## src/rtl/vending_machine_param.sv

```systemverilog
// Parametrised vending controller: priced items with stock, saturating
// coin balance, buy/return handling and a fixed-length serial report.
module vending_machine_param #(
  parameter int N_ITEM    = 6,
  parameter int ITEM_W    = 3,
  parameter int PRICE_W   = 5,
  parameter int COIN_W    = 6,
  parameter int ACC_W     = 9,
  parameter int CNT_W     = 6,
  parameter int MAX_STOCK = 7,
  parameter int CONS_W    = 4
) (
  input  logic               clk,
  input  logic               rst_n,
  input  logic               in_item_valid,
  input  logic [PRICE_W-1:0] in_item_price,
  input  logic               in_coin_valid,
  input  logic [COIN_W-1:0]  in_coin,
  input  logic               in_rtn_coin,
  input  logic [ITEM_W-1:0]  in_buy_item,
  output logic [ACC_W-1:0]   out_monitor,
  output logic               out_valid,
  output logic [CONS_W-1:0]  out_consumer,
  output logic [CNT_W-1:0]   out_sell_num
);

  localparam int RPT_L = (N_ITEM > 6) ? N_ITEM : 6;
  localparam int IDX_W = $clog2(RPT_L);
  localparam int STK_W = $clog2(MAX_STOCK + 1);
  localparam int LD_W  = $clog2(N_ITEM + 1);

  localparam logic [ACC_W-1:0] C50 = ACC_W'(50);
  localparam logic [ACC_W-1:0] C20 = ACC_W'(20);
  localparam logic [ACC_W-1:0] C10 = ACC_W'(10);
  localparam logic [ACC_W-1:0] C5  = ACC_W'(5);

  typedef enum logic [1:0] {
    IDLE,
    LOAD,
    COIN,
    REPORT
  } state_e;

  state_e state_q, state_d;

  logic [ACC_W-1:0]   bal_q, bal_d;
  logic [ACC_W-1:0]   mon_q;
  logic [PRICE_W-1:0] price_q [N_ITEM];
  logic [STK_W-1:0]   stock_q [N_ITEM];
  logic [CNT_W-1:0]   sell_q  [N_ITEM];
  logic [LD_W-1:0]    ld_cnt_q, ld_cnt_d;
  logic [IDX_W-1:0]   rpt_cnt_q, rpt_cnt_d;
  logic [CONS_W-1:0]  word_q [6];
  logic [CONS_W-1:0]  word_d [6];
  logic               valid_q;
  logic [CONS_W-1:0]  cons_q;
  logic [CNT_W-1:0]   selln_q;

  logic [LD_W-1:0]    ld_cnt_nxt;
  logic               ld_shift, ld_last;
  logic               coin_ev, req_ok, rtn_ev, buy_ev;
  logic               item_ok, buy_ok, sale, word_ld;
  logic [PRICE_W-1:0] sel_price;
  logic [STK_W-1:0]   sel_stock;
  logic [N_ITEM-1:0]  sale_vec;
  logic [ACC_W:0]     coin_sum;
  logic [ACC_W-1:0]   coin_bal;
  logic [ACC_W-1:0]   chg, r1, r2, r3, r4;
  logic [ACC_W-1:0]   n50, n20, n10, n5;
  logic [CONS_W-1:0]  rpt_cons;
  logic [CNT_W-1:0]   rpt_sell;

  assign coin_sum = {1'b0, bal_q} + (ACC_W + 1)'(in_coin);
  assign coin_bal = coin_sum[ACC_W] ? '1 : coin_sum[ACC_W-1:0];

  assign ld_shift   = in_item_valid &&
                      (state_q == IDLE || state_q == LOAD);
  assign ld_cnt_nxt = ((state_q == LOAD) ? ld_cnt_q : '0)
                      + LD_W'(1);
  assign ld_last    = ld_shift && (ld_cnt_nxt == LD_W'(N_ITEM));

  // A price-load strobe in IDLE takes precedence over a coin.
  assign coin_ev = in_coin_valid &&
                   (state_q == COIN ||
                    (state_q == IDLE && !in_item_valid));
  assign req_ok  = (state_q == COIN) && !in_coin_valid;
  assign rtn_ev  = req_ok && in_rtn_coin;
  assign buy_ev  = req_ok && !in_rtn_coin &&
                   (in_buy_item != '0);

  always_comb begin
    item_ok   = 1'b0;
    sel_price = '0;
    sel_stock = '0;
    for (int j = 0; j < N_ITEM; j++) begin
      if (in_buy_item == ITEM_W'(j + 1)) begin
        item_ok   = 1'b1;
        sel_price = price_q[j];
        sel_stock = stock_q[j];
      end
    end
  end

  assign buy_ok = item_ok && (sel_stock != '0) &&
                  (bal_q >= ACC_W'(sel_price));
  assign sale   = buy_ev && buy_ok;

  always_comb begin
    sale_vec = '0;
    for (int j = 0; j < N_ITEM; j++) begin
      sale_vec[j] = sale &&
                    (in_buy_item == ITEM_W'(j + 1));
    end
  end

  // Greedy change breakdown, latched when the report starts.
  always_comb begin
    chg = '0;
    if (rtn_ev) begin
      chg = bal_q;
    end else if (sale) begin
      chg = bal_q - ACC_W'(sel_price);
    end
    n50 = chg / C50;
    r1  = chg - n50 * C50;
    n20 = r1 / C20;
    r2  = r1 - n20 * C20;
    n10 = r2 / C10;
    r3  = r2 - n10 * C10;
    n5  = r3 / C5;
    r4  = r3 - n5 * C5;
    word_d[0] = sale ? CONS_W'(in_buy_item) : '0;
    word_d[1] = CONS_W'(n50);
    word_d[2] = CONS_W'(n20);
    word_d[3] = CONS_W'(n10);
    word_d[4] = CONS_W'(n5);
    word_d[5] = CONS_W'(r4);
  end

  always_comb begin
    state_d   = state_q;
    bal_d     = bal_q;
    ld_cnt_d  = ld_shift ? ld_cnt_nxt : '0;
    rpt_cnt_d = '0;
    word_ld   = rtn_ev || buy_ev;
    if (coin_ev) begin
      bal_d = coin_bal;
    end else if (rtn_ev || sale) begin
      bal_d = '0;
    end
    unique case (state_q)
      IDLE: begin
        if (ld_shift) begin
          state_d = ld_last ? IDLE : LOAD;
        end else if (coin_ev) begin
          state_d = COIN;
        end
      end
      LOAD: begin
        if (!in_item_valid || ld_last) begin
          state_d = IDLE;
        end
      end
      COIN: begin
        if (rtn_ev || buy_ev) begin
          state_d = REPORT;
        end
      end
      REPORT: begin
        rpt_cnt_d = rpt_cnt_q + IDX_W'(1);
        if (rpt_cnt_q == IDX_W'(RPT_L - 1)) begin
          state_d = (bal_q == '0) ? IDLE : COIN;
        end
      end
      default: state_d = IDLE;
    endcase
  end

  always_comb begin
    rpt_cons = '0;
    rpt_sell = '0;
    for (int j = 0; j < 6; j++) begin
      if (rpt_cnt_q == IDX_W'(j)) begin
        rpt_cons = word_q[j];
      end
    end
    for (int j = 0; j < N_ITEM; j++) begin
      if (rpt_cnt_q == IDX_W'(j)) begin
        rpt_sell = sell_q[j];
      end
    end
  end

  always_ff @(posedge clk or negedge rst_n) begin
    if (!rst_n) begin
      state_q   <= IDLE;
      bal_q     <= '0;
      mon_q     <= '0;
      ld_cnt_q  <= '0;
      rpt_cnt_q <= '0;
      valid_q   <= 1'b0;
      cons_q    <= '0;
      selln_q   <= '0;
    end else begin
      state_q   <= state_d;
      bal_q     <= bal_d;
      mon_q     <= bal_q;
      ld_cnt_q  <= ld_cnt_d;
      rpt_cnt_q <= rpt_cnt_d;
      valid_q   <= (state_q == REPORT);
      cons_q    <= (state_q == REPORT) ? rpt_cons : '0;
      selln_q   <= (state_q == REPORT) ? rpt_sell : '0;
    end
  end

  always_ff @(posedge clk or negedge rst_n) begin
    if (!rst_n) begin
      for (int j = 0; j < 6; j++) begin
        word_q[j] <= '0;
      end
    end else if (word_ld) begin
      for (int j = 0; j < 6; j++) begin
        word_q[j] <= word_d[j];
      end
    end
  end

  // Prices shift in from the top so the first strobe ends at item 1.
  always_ff @(posedge clk or negedge rst_n) begin
    if (!rst_n) begin
      for (int j = 0; j < N_ITEM; j++) begin
        price_q[j] <= '0;
        stock_q[j] <= '0;
        sell_q[j]  <= '0;
      end
    end else begin
      if (ld_shift) begin
        price_q[N_ITEM-1] <= in_item_price;
        for (int j = 0; j < N_ITEM - 1; j++) begin
          price_q[j] <= price_q[j+1];
        end
      end
      for (int j = 0; j < N_ITEM; j++) begin
        if (ld_last) begin
          stock_q[j] <= STK_W'(MAX_STOCK);
          sell_q[j]  <= '0;
        end else if (sale_vec[j]) begin
          stock_q[j] <= stock_q[j] - STK_W'(1);
          if (sell_q[j] != '1) begin
            sell_q[j] <= sell_q[j] + CNT_W'(1);
          end
        end
      end
    end
  end

  assign out_monitor  = mon_q;
  assign out_valid    = valid_q;
  assign out_consumer = cons_q;
  assign out_sell_num = selln_q;

endmodule

```

## config.mk

```make
export PLATFORM = ihp-sg13g2
export DESIGN_NAME = vending_machine_param
export DESIGN_NICKNAME = d
export VERILOG_FILES = /design/src/rtl/vending_machine_param.sv
export SDC_FILE = /design/constraint.sdc
export NUM_CORES = 1
export LEC_CHECK = 0
export ABC_AREA = 0
export BUFFER_PORTS_ARGS = -buffer_cell sg13g2_buf_2
export CORE_MARGIN = 25
export CORE_UTILIZATION = 45
export DETAILED_ROUTE_END_ITERATION = 8
export SLEW_MARGIN = 20
export SYNTH_ARGS = -nofsm -noshare
export SYNTH_HDL_FRONTEND = slang
export SYNTH_SLANG_ARGS = --single-unit
```

## constraint.sdc

```tcl
create_clock -name clk -period 5.1 [get_ports clk]
set_input_delay 1.275 -clock clk [delete_from_list [all_inputs] [get_ports clk]]
set_output_delay 1.275 -clock clk [all_outputs]
set_load 0.02 [all_outputs]
```

==> parameters.txt, run 1 <==
Parameter                              Value

Placement
  Post-detailed-placement half-perimeter wirelength ... about 24 mm
  Weighted congestion at the end of routability-driven global placement ... just over 0.5
  Setup Slack @ Placement ... -0.115 ns
  PortBufs ... 38
  Placed cell count ... about 1100
  Cell area reported after detailed placement ... approximately 0.016 sq mm

Setup path
  Critical-path cell with the highest stage delay ... nand4_1
  CP Launch Type ... input pin
  Startpoint of the lowest-slack register-to-register path ... price_q[0]
  Destination of the worst register-to-register timing path ... word_q[8]
  Category of the most critical setup path ... input pin to flip-flop
  Worst Path Required ... between 5 and 6 ns
  Delay of the slowest cell on the worst path ... roughly 0.24 ns
  Crit path capture type ... flip-flop
  Worst endpoint data arrival time ... between 5 and 6 ns
  Cell repeated most along the worst path ... a221oi_1
  Depth of the worst register-to-register path ... 24
  Largest fanout on the critical path ... 8
  Worst setup slack for register-to-register paths ... 1.24 ns

Pwr
  Power density normalized to cell area ... around 220 mW/mm^2
  Leak pwr ... 1150 nW
  Worst vdd rail ir drop ... roughly 4.2 mV
  Sum of internal, switching and leakage power ... ~4.0 mW

Route
  ANT nets after route ... 0
  Total Routed Length ... 31.0 mm
  Vias post-DR ... approximately 8000
  Via/cell ratio ... around 6.8
  Post-route DRC violation count ... 0
  Wire length per cell after detailed routing ... about 26 um
  First-iteration detailed-routing DRC count ... between 400 and 500
  DR pass1 iterations ... 5

Clock network
  H-tree depth reported by CTS ... 5
  CTS tree ... done
  Reg clk slew, reported paths ... approximately 0.02 ns
  Later-pin clock latency in the skew report ... 0.37 ns
  Clock sink total ... around 140
  Maximum buffer depth of the clock tree ... 3
  Number of CTS-inserted buffers ... 49
  Root buffer cell ... buf_8

Timing
  Min setup slack post-route ... between 0.2 and 0.3 ns
  Final critical delay including setup and external delays ... ~4.8 ns
  Setup violators final ... 0
  Pins over their fanout limit ... 1
  Period Utilization, post-route ... around 94%
  Final count of hold timing violations ... 0
  Clock Skews ... 0.00826 ns
  Worst slew margin ... between 80% and 90%
  Slew Viols, Final ... 0
  Worst Max-Slew Pin Slew ... about 0.5 ns
  Highest clock rate ... 208 MHz

Floorplan
  Chip Width ... approximately 240 um
  Die area ... around 0.057 sq mm
  Core Box Area ... 0.0349 sq mm
  Effective utilization at floorplan ... 46.1%
  Tap cells ... 0
  I/O pin total ... 39
  Standard-cell row count ... 49
  Die span in y ... roughly 240 um

Synth
  Synthesized netlist net count ... 1067
  Syn Std Cell Area ... around 0.016 sq mm
  Post-Syn Area per Cell ... 15.3 sq um
  Cell count after synthesis ... about 1000
  Largest area contributor in the synthesized netlist ... dfrbpq_1
  Count of state elements after synthesis ... around 140
  Cells taking the most area after synthesis ... dfrbpq_1 41%, mux2_1 6.4%, nand2_1 4.3%
  Count of unique library cells instantiated by Yosys ... 39
  Share of the yosys chip area belonging to registers ... about two fifths
  Flip-flop cell with the highest count after synthesis ... dfrbpq_1
  Library cell with the highest instance count after synthesis ... dfrbpq_1
  Most common library cells after synthesis ... 135 x dfrbpq_1, 96 x nand2_1, 91 x nor2_1
  Warning count from the yosys run ... 1
  Top-area cell type share of the netlist area ... between 40 and 50%

GRT
  Total track usage ... under 10%
  Initial antenna violation count ... 0
  Pin count of the biggest net entering global routing ... 17
  GR Overflow Total ... 0
  Global-route wire length before repair ... ~50 mm
  Via count of the first global-routing pass ... 7912

Min path
  Path class of the lowest-slack min-delay path ... flip-flop to flip-flop
  Endpoint of the worst hold-timing path ... out_monitor[8]
  Worst hold path cell count ... 0
  Hold path startpoint ... bal_q[8]

Final layout
  Finished Cell Area ... between 0.015 and 0.02 sq mm
  Antenna Diode Count ... 0
  Total number of nets in the final design ... roughly 1200
  Share of cells above drive strength 1 ... about a tenth
  Number of standard cells in the layout, taps in and fillers out ... roughly 1200
  # fillers ... just over 2000
  Area Growth Syn to Fin ... 12.0%

Run
  Total of max-cap violations ... 0

Run status
  Violated checks ... fanout limit
  Status ... finished, violations left
power by group:
part	internal, mW	switching, mW
registers	1.67	0.0842
logic	0.374	0.557
clock network	0.933	0.387
total	2.98	1.03
flip-flops by register name (all words and copies together), names as in the netlist:
name and cells:
price_q 30, ld_cnt_q 3, out_monitor 9, stock_q 18, bal_q 9, word_q 14
rpt_cnt_q 3, out_valid 1, out_sell_num 6, state_q 2, sell_q 36, out_consumer 4
cells in the final DEF, fill, tap and decap left out, types with 2 or more instances in the layout:
cell type,count
a21oi_2,2
a22oi_1,43
a21o_2,3
nand2b_1,21
or2_1,8
buf_2,44
buf_1,121
nand4_1,32
xnor2_1,27
o21ai_1,69
xor2_1,24
mux2_1,57
nor2b_2,3
nor2_2,2
buf_16,16
and3_1,11
nand3_1,48
and2_1,35
buf_8,34
nand2_2,3
buf_4,2
and4_1,14
nor4_1,13
a221oi_1,31
or3_1,5
nor3_1,33
a21o_1,29
dfrbpq_1,135
nand3b_1,11
a21oi_1,57
or4_1,3
nand2_1,96
inv_1,35
nor2_1,91
nor2b_1,14
metal layers:
metal   vias up  global-route usage (%)  wire, um
Metal5        -                       0        59
Metal4        8                   0.278      1210
Metal3      223                    11.5     13900
Metal2     3661                    17.6     15900
Metal1     4073                       -         -
cell families after synthesis:
logic type             after synthesis  synth area share [%]
buffers and inverters              124                  6.93
XOR/XNOR                            51                  4.61
multiplexers                        58                  6.68
AO/OA/AOI/OAI                      234                  15.6
AND/OR/NAND/NOR                    446                  25.0
flip-flops                         135                  41.2
repair_timing:
item                                    in CTS  in global routing
hold buffers                                 0                  0
setup buffers                                0                 12
endpoints found under the setup margin       0                  6
resized for setup                            0                  1
worst max path at each step:
stage	cells past startpoint	slack (ns)	endpoint	startpoint
floorplan	29	0.54	word_q[2]	in_buy_item[2]
CTS	23	0.29	word_q[8]	in_buy_item[1]
detailed placement	23	-0.12	word_q[8]	in_buy_item[1]
global route	25	-0.02	word_q[4]	in_buy_item[1]
global placement	22	-0.02	word_q[8]	in_buy_item[1]
finish	26	0.30	word_q[8]	in_buy_item[1]
through the flow:
step	TNS, ns	hold slack, ns	util (%)
floorplan	0	0.191	-
CTS	0	0.269	51.3
detailed placement	-0.488	0.255	46.9
global placement	-0.0381	0.263	46.9
global route	-0.0292	0.282	51.6
finish	0	0.260	51.6
cell type report:
cell class / instances / area, sq um / share of cell area, %
multi-input cells: 789 / 8340 / 46.4
flip-flops and latches: 135 / 6610 / 36.8
clock buffers: 49 / 1500 / 8.36
repair buffers: 168 / 1330 / 7.40
inverters: 29 / 160 / 0.888
clock inverters: 7 / 38.1 / 0.212
worst max-delay path: cells and delay by family:
family	cells	cell delay, ns
buf+inv	7	0.95
simple gates	7	1.06
compound gates	10	1.46
xor+xnor	1	0.10
mux	1	0.18
Note: power is estimated with default switching activity, not from simulation.
==> inputs of run 2 (changes only) <==
- REMOVE_ABC_BUFFERS: default -> 1
==> run 2 against run 1 <==
Net effect: the run still ends with fanout limit unresolved; sequential power about the same; hold slack got worse by 0.023 ns; core utilization decreased by 0.28 points; maximum frequency decreased by 0.41%.
==> parameters.txt, run 2 (synthesis gave the netlist of run 1 again) <==
Parameter                              Value

Run status
  Status ... finished, violations left
  Violated checks ... fanout limit

GRT
  Global-route wire length before repair ... 49.9 mm (+0.27%)
  Total track usage ... 7.18% (about the same)
  Pin count of the biggest net entering global routing ... 17 (unchanged)
  Via count of the first global-routing pass ... 7774 (-1.7%)
  GR Overflow Total ... 0 (unchanged)
  Initial antenna violation count ... 0 (unchanged)

Placement
  Weighted congestion at the end of routability-driven global placement ... 0.499 (-2.8%)
  Post-detailed-placement half-perimeter wirelength ... 23.9 mm (+0.31%)
  PortBufs ... 38 (unchanged)

Min path
  Worst hold path cell count ... 0 (unchanged)
  Endpoint of the worst hold-timing path ... out_monitor[4]
  Path class of the lowest-slack min-delay path ... flip-flop to flip-flop
  Hold path startpoint ... bal_q[4]

Clock network
  CTS tree ... done
  Number of CTS-inserted buffers ... 49 (unchanged)
  Reg clk slew, reported paths ... 0.02 ns (about the same)
  H-tree depth reported by CTS ... 5 (unchanged)
  Maximum buffer depth of the clock tree ... 3 (unchanged)
  Later-pin clock latency in the skew report ... 0.37 ns (about the same)
  Clock sink total ... 135 (unchanged)
  Root buffer cell ... buf_8
  CTS-repair resized insts ... 0 (unchanged)

Timing
  RSZ-0062 raised after global routing ... false
  Worst slew margin ... 80.6% (+0.62 points)
  Pins over their fanout limit ... 1 (unchanged)
  Highest clock rate ... 207 MHz (-0.41%)
  Setup violators final ... 0 (unchanged)
  Clock Skews ... 0.00882 ns (+0.000560 ns)
  Worst Max-Slew Pin Slew ... 0.486 ns (-0.0157 ns)
  Period Utilization, post-route ... 94.6% (+0.39 points)
  Setup tns final ... 0 ns (unchanged)
  Slew Viols, Final ... 0 (unchanged)
  Final count of hold timing violations ... 0 (unchanged)
  Final critical delay including setup and external delays ... 4.82 ns (+0.0200 ns)
  Worst hold margin ... 0.237 ns (-0.0229 ns)

Setup path
  Destination of the worst register-to-register timing path ... word_q[8]
  Worst Path Required ... 5.34 ns (about the same)
  Family with the most delay on the worst path ... compound AO/OA/AOI/OAI gates
  Delay of the slowest cell on the worst path ... 0.24 ns (about the same)
  Critical-path cell with the highest stage delay ... a221oi_1
  CP Launch Type ... input pin
  Largest fanout on the critical path ... 7 (-1)
  Depth of the worst register-to-register path ... 23 (-4.2%)
  Worst setup slack for register-to-register paths ... 1.23 ns (about the same)
  Crit path buffers/inverters ... 6 (-1)
  Category of the most critical setup path ... input pin to flip-flop
  Crit path capture type ... flip-flop
  Cell repeated most along the worst path ... a221oi_1
  Startpoint of the lowest-slack register-to-register path ... price_q[0]
  Worst endpoint data arrival time ... 5.06 ns (+0.02 ns)

Route
  First-iteration detailed-routing DRC count ... 444 (+6.2%)
  Wire length on Metal3 ... 13.8 mm (-0.29%)
  Metal4 wire length ... 1.43 mm (+18%)
  Total Routed Length ... 31.5 mm (+1.5%)
  Vias post-DR ... 8030 (+0.82%)
  ANT nets after route ... 0 (unchanged)
  Metal2 routed wirelength after detailed routing ... 16.2 mm (+2.2%)
  Post-route DRC violation count ... 0 (unchanged)
  Wire length per cell after detailed routing ... 27.0 um (+2.5%)
  DR pass1 iterations ... 5 (unchanged)
  Via/cell ratio ... 6.89 (+1.8%)

Floorplan
  Chip Width ... 239 um (unchanged)
  Standard-cell row count ... 49 (unchanged)
  Die span in y ... 239 um (unchanged)
  Effective utilization at floorplan ... 46.1% (unchanged)
  Core Box Area ... 0.0349 sq mm (unchanged)
  Tap cells ... 0 (unchanged)
  I/O pin total ... 39 (unchanged)
  Die area ... 0.0571 sq mm (unchanged)

Final layout
  Share of cells above drive strength 1 ... 9.61% (about the same)
  # fillers ... 1987 (-1.4%)
  Largest registers in the final layout ... sell_q: 36 flops, price_q: 30 flops, stock_q: 18 flops
  Top register by number of flip-flops ... sell_q
  Antenna Diode Count ... 0 (unchanged)
  Flip-flop count of the largest register, all copies and words added ... 36 (unchanged)
  Leading cell types in the layout, fill and taps excluded ... 135 x dfrbpq_1, 110 x buf_1, 96 x nand2_1
  Most common cell after layout, fill and taps aside ... dfrbpq_1
  Area Growth Syn to Fin ... 11.4%
  Total number of nets in the final design ... 1180 (-0.92%)

Pwr
  Worst vdd rail ir drop ... 5.08 mV (+22%)
  Power density normalized to cell area ... 224 mW/mm^2 (+0.68%)
  Leak pwr ... 1160 nW (+0.99%)

Run
  Total of max-cap violations ... 0 (unchanged)
[run 2: metal layers]
layer	share of wire, %	GRT usage, %	vias up
Metal4	4.5	0.270	0
Metal2	52	17.8	3717
Metal1	-	-	4059
Metal5	0	0	-
Metal3	44	11.3	254
[run 2: worst max-delay path by stage]
stage / start / slack, ns / endpoint / depth (start not counted)
detailed placement: in_buy_item[1] / -0.003 / word_q[4] / 24
finish: in_buy_item[1] / 0.28 / word_q[8] / 25
global placement: in_buy_item[1] / 0.0007 / word_q[4] / 26
CTS: in_buy_item[1] / 0.38 / word_q[4] / 25
global route: in_buy_item[1] / 0.007 / word_q[8] / 25
floorplan: in_buy_item[1] / -0.02 / word_q[4] / 19
[run 2: area by class of cell]
| type | count | area [sq um] | share of cell area (%) |
|---|---|---|---|
| multi-input combinational | 789 | 8330 | 46.6 |
| sequential | 135 | 6610 | 37.0 |
| clock buffer | 49 | 1500 | 8.41 |
| timing repair buffer | 157 | 1240 | 6.93 |
| inverter | 29 | 160 | 0.893 |
| clock inverter | 7 | 38.1 | 0.213 |
[run 2: power breakdown]
group / total (mW) / internal [mW] / switching, mW
Sequential: 1.76 / 1.67 / 0.0900
Clock: 1.33 / 0.933 / 0.398
Combinational: 0.920 / 0.366 / 0.554
[run 2: worst reg2reg max path, stage delays in order, from the launching register on]
cell	delay, ns
dfrbpq_1	0.20
mux2_1	0.12
a221oi_1	0.19
or3_2	0.16
a21o_2	0.13
nand3_1	0.09
buf_2	0.14
a22oi_1	0.14
nand4_1	0.21
a221oi_1	0.23
a221oi_1	0.13
a221oi_1	0.19
a21oi_2	0.15
a221oi_1	0.24
nand4_1	0.24
a221oi_1	0.24
a22oi_1	0.12
nand4_1	0.07
buf_1	0.14
xnor2_1	0.11
buf_2	0.13
buf_1	0.12
mux2_1	0.17
o21ai_1	0.07
[run 2: timing repair]
action | in CTS | in global routing
endpoints found under the setup margin | 0 | 5
setup buffers | 0 | 6
hold buffers | 0 | 0
[run 2: metrics by stage]
step                setup slack [ns]  power [mW]  area [sq um]  utilization, %  std cells
finish                         0.277        4.01         17900            51.3       1166
global route                 0.00662        4.18         17900            51.3       1166
CTS                            0.378        4.01         17800            51.2       1160
detailed placement          -0.00300        2.68         16300            46.8       1104
global placement            0.000664        2.67         16300            46.8       1104
floorplan                    -0.0186        2.36         15100               -        953
==> inputs of run 3 (changes only) <==
- CORE_MARGIN: 25 -> 20
==> run 3 against run 2 <==
Net effect: the run still ends with fanout limit unresolved; cell area is 0.18% higher; core utilization is essentially flat; first-iteration DRC count fell by 3.8%; hold slack improved by 0.029 ns; critical path type unchanged.
==> parameters.txt, run 3 (synthesis gave the netlist of run 1 again) <==
Parameter                              Value

Run status
  Status ... finished, violations left
  Violated checks ... fanout limit

Setup path
  Startpoint of the lowest-slack register-to-register path ... price_q[6]
  Crit path capture type ... flip-flop
  Family with the most delay on the worst path ... simple AND/OR/NAND/NOR gates
  Critical-path cell with the highest stage delay ... a221oi_1
  CP Launch Type ... input pin
  Crit path to ... word_q[2]
  Worst setup slack for register-to-register paths ... 1.25 ns (+0.02 ns)
  Largest fanout on the critical path ... 8 (+1)
  Setup crit start ... in_buy_item[0]
  Worst endpoint data arrival time ... 5.04 ns (-0.02 ns)
  Worst Path Required ... 5.34 ns (about the same)
  Cell repeated most along the worst path ... a221oi_1
  Destination of the worst register-to-register timing path ... word_q[2]
  Depth of the worst register-to-register path ... 23 (unchanged)
  Delay of the slowest cell on the worst path ... 0.34 ns (+0.10 ns)
  Crit path buffers/inverters ... 5 (-1)
  Category of the most critical setup path ... input pin to flip-flop
  Number of cells on the critical path ... 25 (unchanged)

Final layout
  Top register by number of flip-flops ... sell_q
  Most common cell after layout, fill and taps aside ... dfrbpq_1
  Share of cells above drive strength 1 ... 9.49% (-0.12 points)
  Leading cell types in the layout, fill and taps excluded ... 135 x dfrbpq_1, 115 x buf_1, 96 x nand2_1
  Flip-flop count of the largest register, all copies and words added ... 36 (unchanged)
  Total number of nets in the final design ... 1184 (+0.34%)
  Antenna Diode Count ... 0 (unchanged)
  Largest registers in the final layout ... sell_q: 36 flops, price_q: 30 flops, stock_q: 18 flops
  Area Growth Syn to Fin ... 11.6%

Pwr
  Worst vdd rail ir drop ... 4.37 mV (-14%)
  Sum of internal, switching and leakage power ... 4.01 mW (about the same)
  Power density normalized to cell area ... 224 mW/mm^2 (-0.26%)
  Leak pwr ... 1160 nW (about the same)

GRT
  GR Overflow Total ... 0 (unchanged)
  Total track usage ... 7.89% (+0.71 points)
  Initial antenna violation count ... 0 (unchanged)
  Global-route wire length before repair ... 49.5 mm (-0.79%)
  Pin count of the biggest net entering global routing ... 17 (unchanged)
  Via count of the first global-routing pass ... 7910 (+1.7%)

Clock network
  Clock sink total ... 135 (unchanged)
  H-tree depth reported by CTS ... 5 (unchanged)
  CTS tree ... done
  Number of CTS-inserted buffers ... 49 (unchanged)
  Count of hold buffers inserted by post-cts repair ... 0 (unchanged)
  Maximum buffer depth of the clock tree ... 3 (unchanged)
  Reg clk slew, reported paths ... 0.02 ns (about the same)
  Root buffer cell ... buf_8
  Later-pin clock latency in the skew report ... 0.37 ns (about the same)

Route
  First-iteration detailed-routing DRC count ... 427 (-3.8%)
  Wire length per cell after detailed routing ... 26.1 um (-3.4%)
  ANT nets after route ... 0 (unchanged)
  Total Routed Length ... 30.5 mm (-3.0%)
  DR pass1 iterations ... 5 (unchanged)
  Vias post-DR ... 7998 (-0.40%)
  Post-route DRC violation count ... 0 (unchanged)
  Via/cell ratio ... 6.84 (-0.74%)

Run
  Total of max-cap violations ... 0 (unchanged)

Timing
  Setup tns final ... 0 ns (unchanged)
  Slew Viols, Final ... 0 (unchanged)
  Worst Max-Slew Pin Slew ... 0.494 ns (+0.00871 ns)
  Setup violators final ... 0 (unchanged)
  Clock Skews ... 0.00825 ns (-0.000572 ns)
  Worst slew margin ... 80.3% (-0.35 points)
  RSZ-0062 raised after global routing ... false
  Highest clock rate ... 208 MHz (+0.45%)
  Pins over their fanout limit ... 1 (unchanged)
  Period Utilization, post-route ... 94.1% (-0.42 points)
  Final critical delay including setup and external delays ... 4.80 ns (-0.0215 ns)
  Final count of hold timing violations ... 0 (unchanged)

Min path
  Path class of the lowest-slack min-delay path ... flip-flop to flip-flop

Floorplan
  Die span in y ... 229 um (-4.2%)
  Effective utilization at floorplan ... 46.0% (-0.12 points)
  Standard-cell row count ... 49 (unchanged)
  Core Box Area ... 0.0349 sq mm (+0.26%)
  I/O pin total ... 39 (unchanged)
  Tap cells ... 0 (unchanged)
  Chip Width ... 229 um (-4.2%)
  Die area ... 0.0524 sq mm (-8.2%)

Placement
  Weighted congestion at the end of routability-driven global placement ... 0.501 (+0.42%)
  Post-detailed-placement half-perimeter wirelength ... 23.4 mm (-2.0%)
  PortBufs ... 38 (unchanged)
==> run 3: cell count changes in the layout (fill, tap and decap cells not counted), sizes merged <==
cell | before | now
buf | 206 | 210
==> run 3: layout make-up <==
class / instances / area, sq um
Fill cell: 2010 / 17000
Multi-Input combinational cell: 789 / 8330
Sequential cell: 135 / 6610
Clock buffer: 49 / 1500
Timing Repair Buffer: 161 / 1270
Inverter: 29 / 160
Clock inverter: 7 / 38.1
==> run 3: metrics by stage <==
stage / hold WS (ns) / utilization, % / cells / area, sq um / setup WS [ns]
CTS: 0.271 / 51.2 / 1165 / 17900 / 0.297
detailed placement: 0.265 / 46.7 / 1109 / 16300 / -0.0592
global placement: 0.268 / 46.7 / 1109 / 16300 / 0.00250
global route: 0.294 / 51.3 / 1170 / 17900 / 0.0112
floorplan: 0.230 / - / 953 / 15100 / -0.0186
finish: 0.267 / 51.3 / 1170 / 17900 / 0.299
==> run 3: what timing repair did <==
| action | in CTS | in global routing |
|---|---|---|
| endpoints found under the hold margin | 0 | 0 |
| setup buffers | 0 | 5 |
| gates resized for setup | 0 | 1 |
| endpoints found under the setup margin | 0 | 6 |
==> run 3: worst min path at each step <==
stage	from	to	slack, ns	depth (start not counted)
2_1_floorplan	bal_q[8]	out_monitor[8]	0.23	0
3_3_place_gp	bal_q[8]	out_monitor[8]	0.27	0
3_5_place_dp	bal_q[8]	out_monitor[8]	0.27	0
4_1_cts	bal_q[8]	out_monitor[8]	0.27	0
5_1_grt	bal_q[8]	out_monitor[8]	0.29	0
6_report	bal_q[8]	out_monitor[8]	0.27	0
==> run 3: where the power goes <==
group | internal (mW) | switching (mW) | total [mW]
Sequential | 1.67 | 0.0851 | 1.75
Clock | 0.933 | 0.389 | 1.32
Combinational | 0.375 | 0.556 | 0.931
Total | 2.98 | 1.03 | 4.01
==> run 3: layer usage <==
layer / GRT usage (%) / wire, um / up-vias
Metal1: - / - / 4065
Metal3: 12.7 / 13600 / 278
Metal5: 0 / 51 / -
Metal2: 19.4 / 15500 / 3646
Metal4: 0.211 / 1400 / 9
